$ cat config.mk
export PLATFORM = ihp-sg13g2
export DESIGN_NAME = cla_nibble_seq_ctrl
export DESIGN_NICKNAME = d
export VERILOG_FILES = /design/src/rtl/cla_nibble_seq_ctrl.sv
export SDC_FILE = /design/constraint.sdc
export NUM_CORES = 1
export LEC_CHECK = 0
export BUFFER_PORTS_ARGS = -buffer_cell sg13g2_buf_2
export CORE_MARGIN = 17
export CORE_UTILIZATION = 39
export CTS_BUF_LIST = sg13g2_buf_4
export DETAILED_ROUTE_END_ITERATION = 8
export GPL_ROUTABILITY_DRIVEN = 0
export MAX_ROUTING_LAYER = Metal4
export PLACE_DENSITY = 0.58
export SYNTH_ARGS = -nofsm -noshare
export SYNTH_HDL_FRONTEND = slang
export SYNTH_SLANG_ARGS = --single-unit
$ cat constraint.sdc
create_clock -name clk -period 2.6 [get_ports clk]
set_clock_uncertainty 0.05 [all_clocks]
set_input_delay 0.65 -clock clk [delete_from_list [all_inputs] [get_ports clk]]
set_output_delay 0.65 -clock clk [all_outputs]
set_load 0.02 [all_outputs]
$ cat src/rtl/cla_nibble_seq_ctrl.sv
// rtl/cla_nibble_seq_ctrl.sv - multi-cycle WIDTH-bit add/sub sequencer built on one 4-bit CLA slice
module cla_nibble_seq_ctrl #(
  parameter int WIDTH = 16
) (
  input  logic             clk,
  input  logic             rst,
  input  logic             in_valid,
  output logic             in_ready,
  input  logic [WIDTH-1:0] a,
  input  logic [WIDTH-1:0] b,
  input  logic             cin,
  input  logic             sub,
  output logic             out_valid,
  input  logic             out_ready,
  output logic [WIDTH-1:0] sum,
  output logic             cout,
  output logic             overflow
);

  localparam int NIBBLES = WIDTH / 4;
  localparam int IDX_W   = $clog2(NIBBLES);
  localparam logic [IDX_W-1:0] LAST_IDX = IDX_W'(NIBBLES - 1);

  typedef enum logic [1:0] {
    IDLE = 2'd0,
    RUN  = 2'd1,
    DONE = 2'd2
  } state_t;

  state_t           state_q, state_d;
  logic             in_ready_q, in_ready_d;
  logic             out_valid_q, out_valid_d;
  logic [WIDTH-1:0] sum_q, sum_d;
  logic             cout_q, cout_d;
  logic             overflow_q, overflow_d;
  logic [WIDTH-1:0] a_q, a_d;
  logic [WIDTH-1:0] b_q, b_d;
  logic             carry_q, carry_d;
  logic [IDX_W-1:0] idx_q, idx_d;

  logic [3:0] nib_a, nib_b, g, p, s;
  logic       c1, c2, c3, c4;

  // 4-bit lookahead slice fed by the current nibble and the carry register
  always_comb begin
    nib_a = a_q[4*idx_q +: 4];
    nib_b = b_q[4*idx_q +: 4];
    g     = nib_a & nib_b;
    p     = nib_a ^ nib_b;
    c1    = g[0] | (p[0] & carry_q);
    c2    = g[1] | (p[1] & g[0]) | (p[1] & p[0] & carry_q);
    c3    = g[2] | (p[2] & g[1]) | (p[2] & p[1] & g[0]) | (p[2] & p[1] & p[0] & carry_q);
    c4    = g[3] | (p[3] & g[2]) | (p[3] & p[2] & g[1]) | (p[3] & p[2] & p[1] & g[0])
          | (p[3] & p[2] & p[1] & p[0] & carry_q);
    s     = p ^ {c3, c2, c1, carry_q};
  end

  // next-state and registered-output logic; subtraction is folded in at accept time
  always_comb begin
    state_d     = state_q;
    in_ready_d  = in_ready_q;
    out_valid_d = out_valid_q;
    sum_d       = sum_q;
    cout_d      = cout_q;
    overflow_d  = overflow_q;
    a_d         = a_q;
    b_d         = b_q;
    carry_d     = carry_q;
    idx_d       = idx_q;
    case (state_q)
      IDLE: begin
        in_ready_d = 1'b1;
        if (in_valid && in_ready_q) begin
          a_d        = a;
          b_d        = b ^ {WIDTH{sub}};
          carry_d    = sub | cin;
          idx_d      = '0;
          in_ready_d = 1'b0;
          state_d    = RUN;
        end
      end
      RUN: begin
        sum_d[4*idx_q +: 4] = s;
        carry_d             = c4;
        idx_d               = idx_q + 1'b1;
        if (idx_q == LAST_IDX) begin
          cout_d      = c4;
          overflow_d  = c3 ^ c4;
          out_valid_d = 1'b1;
          state_d     = DONE;
        end
      end
      DONE: begin
        if (out_ready) begin
          out_valid_d = 1'b0;
          in_ready_d  = 1'b1;
          state_d     = IDLE;
        end
      end
      default: begin
        state_d     = IDLE;
        in_ready_d  = 1'b0;
        out_valid_d = 1'b0;
      end
    endcase
  end

  // state and datapath registers; reset abandons any operation in flight
  always_ff @(posedge clk or posedge rst) begin
    if (rst) begin
      state_q     <= IDLE;
      in_ready_q  <= 1'b0;
      out_valid_q <= 1'b0;
      sum_q       <= '0;
      cout_q      <= 1'b0;
      overflow_q  <= 1'b0;
      a_q         <= '0;
      b_q         <= '0;
      carry_q     <= 1'b0;
      idx_q       <= '0;
    end else begin
      state_q     <= state_d;
      in_ready_q  <= in_ready_d;
      out_valid_q <= out_valid_d;
      sum_q       <= sum_d;
      cout_q      <= cout_d;
      overflow_q  <= overflow_d;
      a_q         <= a_d;
      b_q         <= b_d;
      carry_q     <= carry_d;
      idx_q       <= idx_d;
    end
  end

  assign in_ready  = in_ready_q;
  assign out_valid = out_valid_q;
  assign sum       = sum_q;
  assign cout      = cout_q;
  assign overflow  = overflow_q;

endmodule

==> results of run 1 <==
## cell usage in the layout (no fill, tap or decap)
cell	n
xor2_1	2
nor3_2	1
nand3_1	2
xnor2_1	22
dfrbpq_1	57
o21ai_1	22
nor2_1	9
a21oi_1	6
mux4_1	8
or3_1	1
a21oi_2	2
buf_2	57
nor2_2	1
a21o_1	3
nor3_1	1
nor4_1	1
and2_1	1
inv_1	15
buf_1	22
mux2_1	35
a221oi_1	1
or2_1	1
and3_1	1
buf_4	17
nand2_1	19
## final timing paths
check | startpoint | to | cells past startpoint | slack, ns
max | idx_q[0] | sum[7] | 7 | 0.83
min | b_q[13] | b_q[13] | 2 | 0.23
max reg2reg | idx_q[0] | sum[7] | 7 | 0.83
min reg2reg | b_q[13] | b_q[13] | 2 | 0.23
min in group asynchronous | rst | a_q[4] | 2 | 0.67
max in group asynchronous | rst | sum[14] | 4 | 1.31
## report_power, final
part	total (W)	switching (W)	internal (W)
logic	0.00141	0.000688	0.000721
registers	0.00197	0.000169	0.00180
clock network	0.000457	0.000212	0.000245
## cell usage after synthesis (all sizes together)
| cell | number | area (um^2) |
|---|---|---|
| nor3 | 2 | 25.4 |
| inv | 8 | 43.5 |
| mux2 | 35 | 635 |
| xnor2 | 22 | 319 |
| and3 | 1 | 12.7 |
| a21o | 3 | 38.1 |
| buf | 12 | 151 |
| or3 | 1 | 12.7 |
| dfrbpq | 57 | 2790 |
| a221oi | 1 | 14.5 |
| and2 | 1 | 9.07 |
| nand3 | 2 | 18.1 |
| o21ai | 22 | 200 |
| nor4 | 1 | 10.9 |
| nor2 | 10 | 76.2 |
| or2 | 1 | 9.07 |
| mux4 | 8 | 305 |
| xor2 | 2 | 29.0 |
| nand2 | 19 | 138 |
| a21oi | 8 | 83.5 |
## flip-flops by register name, indices dropped and copies added, names as in the netlist
register   cells
a_q           16
b_q           16
sum           16
idx_q          2
state_q        2
carry_q        1
cout           1
in_ready       1
out_valid      1
overflow       1
## final cells by class
class | count | area (um^2) | share of cell area (%)
Multi-Input combinational cell | 139 | 1940 | 33.8
Clock inverter | 7 | 38.1 | 0.665
Timing Repair Buffer | 79 | 677 | 11.8
Sequential cell | 57 | 2790 | 48.7
Inverter | 8 | 43.5 | 0.759
Clock buffer | 17 | 247 | 4.30
## per-stage QoR
stage	utilization, %	cell area (um^2)
after global routing	46.8	5730
after detailed placement	44.4	5450
after CTS	46.8	5730
final	46.8	5730
after floorplan	-	4920
after global placement	44.4	5450
## kinds of logic after synthesis
kind of cell	count (synthesis)	synth area share [%]
mux	43	19.1
simple gates	38	6.34
xor+xnor	24	7.08
compound gates	34	6.82
flops	57	56.7
buf+inv	20	3.94
## critical path, cell delays in order (launching register included)
cell,delay [ns]
dfrbpq_1,0.41
buf_1,0.23
mux4_1,0.35
a21oi_2,0.08
o21ai_1,0.08
a21oi_2,0.12
xnor2_1,0.21
mux2_1,0.14
## metal layers
metal | GRT usage (%) | wire (um) | up-vias
Metal2 | 12.4 | 4030 | 800
Metal3 | 9.52 | 3930 | 5
Metal4 | 0 | 13 | 0
Metal1 | - | - | 981
Metal5 | - | 0 | -
==> impl_metrics.toml, run 1 <==
[critical_path]
crit_required_ns = 2.72
critPathCaptureType = "register"
crit_type = "reg2reg"
cp.arrival_ns = 1.89
path_max_fanout = 8
critPathLaunchType = "register"

[synth]
yosysWarnings = 1
syn_inst = 216
mappedNetlistNets = 254
syn_area_um2 = 4920
ys_ff_latch = 57
synth-seq-area-share_pct = 56.7
ys_types = 27
avgSynthCellArea_um2 = 22.8

[place]
dp_cells = 283
pre_cts_ws_ns = 0.743
dp_hpwl_um = 6170
portBuffers = 57

[pwr]
peakVddDrop_mv = 4.96
fin_total_pwr_w = 0.00383
powerDensity_nw_per_um2 = 668
leakage_nw = 439

[route]
routed_wirelength_um = 7980
dr.pass1.iters = 4
drcViolationCount = 0
drtAntennaViolNets = 0
first_iter_violations = 56
dr_total_vias = 1786
via_per_inst = 5.82
wl_per_cell_um = 26.0

[sta]
fin_ws_ns = 0.831
timing.slew.headroom_pct = 74.3
finalSetupTns_ns = 0
hold_violations = 0
worst_pin_slew_ns = 0.644
slew_viol_final = 0
timing.fmax_mhz = 565
rsz0062_at_grt = "no"
finalCriticalPeriod_ns = 1.77
setup_viol = 0
drv_fanout = 1
post-route-period-util_pct = 68.0
whs_ns = 0.234

[cts]
postCtsSetupBuffers = 0
clock_sinks = 57
htree_levels = 4
numCtsBuffers = 17
cts_tree = "built"
path_clk_slew_ns = 0.04
clock_path_buffers = 2
cts_hold_buf = 0
clock_latency_ns = 0.29
cts-root-buf = "buf_4"
cts_resized = 0

[status]
violations = "fanout limit"
status = "complete, but fails checks"

[job]
cap_violations = 0

[global_route]
grt_use_total_pct = 7.53
antenna_found_initial = 0
grt_max_degree = 17
grt_pass1_vias = 1956
grt_overflow_total = 0
grt_first_pass_wirelength_um = 12400

[floorplanning]
die_x_um = 146
initial_utilization_pct = 40.2
core_area_um2 = 12300
rows = 29
fp.dieH_um = 146
die-area_um2 = 21400
n_tap_cell = 0
io_pins = 58

[final_layout]
fin_cells = 307
drive_above_1_share_pct = 25.4
final.fill_count = 718
diodes = 0
nets = 340
syn_to_final_growth_pct = 16.5

[worst_hold_path]
hold_class = "reg2reg"
(Power assumes the default switching activity.)
==> run 2: changes to the inputs <==
==> constraint.sdc (replaced) <==
create_clock -name clk -period 1.8 [get_ports clk]
set_clock_uncertainty 0.05 [all_clocks]
set_input_delay 0.45 -clock clk [delete_from_list [all_inputs] [get_ports clk]]
set_output_delay 0.45 -clock clk [all_outputs]
set_load 0.02 [all_outputs]
==> run 2 against run 1 <==
Net effect: the flow still finishes with violations (fanout limit); cell area is 1.2% higher; global-route usage is 0.25 points higher; clock power is 45% higher; count of clock-buffer cells in the layout stayed put; sequential power is 44% higher; critical path type unchanged; largest cell class unchanged; largest power group unchanged.
==> impl_metrics.toml, run 2 (synthesis results as in run 1) <==
[cts]
clock_sinks = 57
htree_levels = 4
path_clk_slew_ns = 0.04
postCtsSetupBuffers = 0
cts_resized = 0
clock_path_buffers = 2
cts_hold_buf = 0
clock_latency_ns = 0.28
cts_tree = "built"
cts-root-buf = "buf_4"
numCtsBuffers = 17

[sta]
rsz0062_at_grt = "no"
timing.slew.headroom_pct = 84.4
drv_fanout = 1
hold_violations = 0
setup_viol = 0
finalSetupTns_ns = 0
post-route-period-util_pct = 82.5
worst_pin_slew_ns = 0.392
slew_viol_final = 0
timing.fmax_mhz = 674
finalCriticalPeriod_ns = 1.48

[global_route]
grt_overflow_total = 0
grt_use_total_pct = 7.77
grt_most_used_layer = "Metal2"
globalRoutemetal3Util_pct = 9.49
antenna_found_initial = 0
grt_first_pass_wirelength_um = 12800
grtUsagemetal2_pct = 13.3
grt_max_degree = 17
metal4_usage_pct = 0
grt_pass1_vias = 2015

[critical_path]
path_max_fanout = 7
crit_type = "reg2reg"
cp.arrival_ns = 1.60
crit_required_ns = 1.92
critPathLaunchType = "register"
critPathCaptureType = "register"

[worst_hold_path]
hold_class = "reg2reg"

[route]
drtAntennaViolNets = 0
first_iter_violations = 96
dr.pass1.iters = 4
routed_wirelength_um = 8110
wl_per_cell_um = 25.8
via_per_inst = 5.69
dr_total_vias = 1787
drcViolationCount = 0

[final_layout]
layout.area.seq_um2 = 2790
most-common-layout-cells = "64 x buf_2, 57 x dfrbpq_1, 35 x mux2_1, 22 x o21ai_1, 22 x xnor2_1"
final.fill_count = 698
utilization_pct = 47.3
multiInputGateArea_um2 = 1940
fin_cells = 314
nets = 347
postLayoutCellArea_um2 = 5800
syn_to_final_growth_pct = 17.9
drive_above_1_share_pct = 27.4
final_common_cell = "buf_2"
diodes = 0

[status]
violations = "fanout limit"
status = "complete, but fails checks"

[place]
placed_area_um2 = 5520
dp_hpwl_um = 6270
dp_cells = 290
portBuffers = 57

[floorplanning]
die_x_um = 146
fp.dieH_um = 146
initial_utilization_pct = 40.2
die-area_um2 = 21400
core_area_um2 = 12300
io_pins = 58
n_tap_cell = 0
rows = 29

[pwr]
leakage_nw = 439
peakVddDrop_mv = 20.3
fin_total_pwr_w = 0.00556
powerDensity_nw_per_um2 = 958

[job]
cap_violations = 0
run 2: critical path, cell delays in order (launching register included):
cell	delay, ns
dfrbpq_1	0.23
buf_4	0.18
mux4_1	0.33
a21oi_2	0.09
o21ai_1	0.07
a21oi_2	0.11
xnor2_1	0.18
mux2_1	0.13
run 2: final cells by class:
cell class                      instances  area share, %
Clock buffer                           17           4.25
Inverter                                8          0.750
Timing Repair Buffer                   86           12.9
Sequential cell                        57           48.1
Multi-Input combinational cell        139           33.4
Clock inverter                          7          0.656
run 2: per-stage QoR:
stage	setup WS, ns	hold WS (ns)
after floorplan	0.0929	0.212
after global placement	0.362	0.226
after detailed placement	0.317	0.229
after CTS	0.303	0.240
after global routing	0.180	0.251
final	0.316	0.234
run 2: worst paths after layout:
kind                                end  cells after the start  slack, ns     start
worst max register to register  sum[15]                      7       0.32  idx_q[0]
worst min-delay path             b_q[9]                      2       0.23    b_q[9]
max in group asynchronous        b_q[3]                      4       0.84       rst
worst min register to register   b_q[9]                      2       0.23    b_q[9]
worst max-delay path            sum[15]                      7       0.32  idx_q[0]
min in group asynchronous       a_q[15]                      2       0.45       rst
run 2: per-layer routing:
layer / share of wire, % / wire, um / up-vias
Metal1: - / - / 999
Metal2: 51 / 4160 / 776
Metal3: 48 / 3890 / 12
Metal4: 0.70 / 57 / 0
Metal5: 0 / 0 / -
run 2: where the power goes:
group          switching, W  total (W)  internal, W
combinational       0.00101    0.00207      0.00106
clock              0.000310   0.000664     0.000354
sequential         0.000232    0.00283      0.00260
==> run 3: changes to the inputs <==
==> constraint.sdc (replaced) <==
create_clock -name clk -period 1.53 [get_ports clk]
set_clock_uncertainty 0.05 [all_clocks]
set_input_delay 0.3825 -clock clk [delete_from_list [all_inputs] [get_ports clk]]
set_output_delay 0.3825 -clock clk [all_outputs]
set_load 0.02 [all_outputs]
==> run 3 against run 2 <==
Net effect: combinational power grew 20%; sequential share of layout area increased by 0.061 points; largest cell class unchanged; non-clock buffer count is 3 lower; critical path depth unchanged; register-to-register slack worse by 0.17 ns; total power increased by 19%; the flow still finishes with violations (fanout limit).
==> impl_metrics.toml, run 3 (synthesis results as in run 1) <==
[place]
dp_hpwl_um = 6380
placed_area_um2 = 5500
portBuffers = 57

[cts]
cts-root-buf = "buf_4"
path_clk_slew_ns = 0.04
cts_hold_buf = 0
numCtsBuffers = 17
clock_path_buffers = 2
clock_sinks = 57
cts_tree = "built"
htree_levels = 4
clock_latency_ns = 0.28

[pwr]
power.share.clock_pct = 11.7
p_sw_w = 0.00182
peakVddDrop_mv = 14.2
seqPwrFrac_pct = 50.6
leakage_nw = 436
p_int_w = 0.00477
sw_frac_of_total_pct = 27.6
powerDensity_nw_per_um2 = 1140
combPwrFrac_pct = 37.7

[global_route]
grt_use_total_pct = 7.88
grt_pass1_vias = 2055
grt_overflow_total = 0
grt_first_pass_wirelength_um = 13100
grt_max_degree = 17
antenna_found_initial = 0

[route]
drcViolationCount = 0
dr.pass1.iters = 3
first_iter_violations = 50
drtAntennaViolNets = 0
routed_wirelength_um = 8090
via_per_inst = 5.70
wl_per_cell_um = 26.0
dr_total_vias = 1773

[floorplanning]
die_x_um = 146
die-area_um2 = 21400
io_pins = 58
initial_utilization_pct = 40.2
fp.dieH_um = 146
core_area_um2 = 12300
rows = 29
n_tap_cell = 0

[critical_path]
critPathLaunchType = "register"
cp.arrival_ns = 1.50
critPathCaptureType = "register"
regToRegSetupSlack_ns = 0.14
path_max_fanout = 4
crit_type = "reg2reg"
crit_required_ns = 1.64

[final_layout]
nets = 344
postLayoutCellArea_um2 = 5800
most-common-layout-cells = "63 x buf_2, 56 x dfrbpq_1, 35 x mux2_1, 22 x o21ai_1, 22 x xnor2_1"
drive_above_1_share_pct = 28.3
final_common_cell = "buf_2"
syn_to_final_growth_pct = 17.8
diodes = 0

[worst_hold_path]
hold_class = "in2reg"

[sta]
slew_viol_final = 0
drv_fanout = 1
timing.fmax_mhz = 721
timing.slew.headroom_pct = 88.4
post-route-period-util_pct = 90.6
worst_pin_slew_ns = 0.291
finalSetupTns_ns = 0
hold_violations = 0
rsz0062_at_grt = "no"
setup_viol = 0
finalCriticalPeriod_ns = 1.39

[status]
status = "complete, but fails checks"
violations = "fanout limit"

[job]
cap_violations = 0
==> run 3: power groups by stage <==
stage	registers, W	clock network (W)	logic [W]
2_1_floorplan	0.00341	0	0.00181
3_3_place_gp	0.00337	0	0.00242
3_5_place_dp	0.00337	0	0.00246
4_1_cts	0.00335	0.000794	0.00246
5_1_grt	0.00341	0.000869	0.00275
6_report	0.00333	0.000772	0.00249
==> run 3: worst max-delay path, cell delays in order, from the launching register on <==
cell	delay (ns)
dfrbpq_1	0.21
buf_1	0.15
mux4_1	0.30
or2_1	0.13
a21oi_2	0.12
xnor2_1	0.11
buf_2	0.11
mux2_1	0.10
==> run 3: area by class of cell <==
cell class              instances  area [um^2]
clock buffers                  17          247
clock inverters                 7         38.1
fillers                       720         6460
inverters                       8         45.4
multi-input cells             139         1940
flip-flops and latches         57         2790
repair buffers                 83          740
==> run 3: metal layers <==
| layer | part of all wire [%] | wire length [um] | global-route usage [%] |
|---|---|---|---|
| Metal5 | 0 | 0 | - |
| Metal4 | 0.025 | 2 | 0 |
| Metal3 | 50 | 4030 | 9.77 |
| Metal2 | 50 | 4060 | 13.3 |
==> run 3: timing repair <==
action / 4_1_cts / 5_1_grt
setup buffers: 0 / 1
resized for setup: 0 / 2
setup endpoints to repair: 0 / 5
==> run 3: stage by stage <==
step	worst slack [ns]	power, W	hold slack, ns	utilization [%]	instances
2_1_floorplan	0.200	0.00522	0.212	-	216
3_3_place_gp	0.116	0.00579	0.224	44.9	286
3_5_place_dp	0.0804	0.00582	0.232	44.9	286
4_1_cts	0.0519	0.00661	0.223	47.2	310
5_1_grt	0.0278	0.00703	0.205	47.3	311
6_report	0.143	0.00659	0.237	47.3	311
==> run 3: final timing paths <==
check	start	endpoint	cells past startpoint
hold / removal	a[0]	a_q[0]	2
max in group asynchronous	rst	a_q[2]	4
hold reg to reg	b_q[1]	b_q[1]	2
setup reg to reg	idx_q[0]	sum[7]	7
min in group asynchronous	rst	b_q[13]	2
setup / recovery	idx_q[0]	sum[7]	7
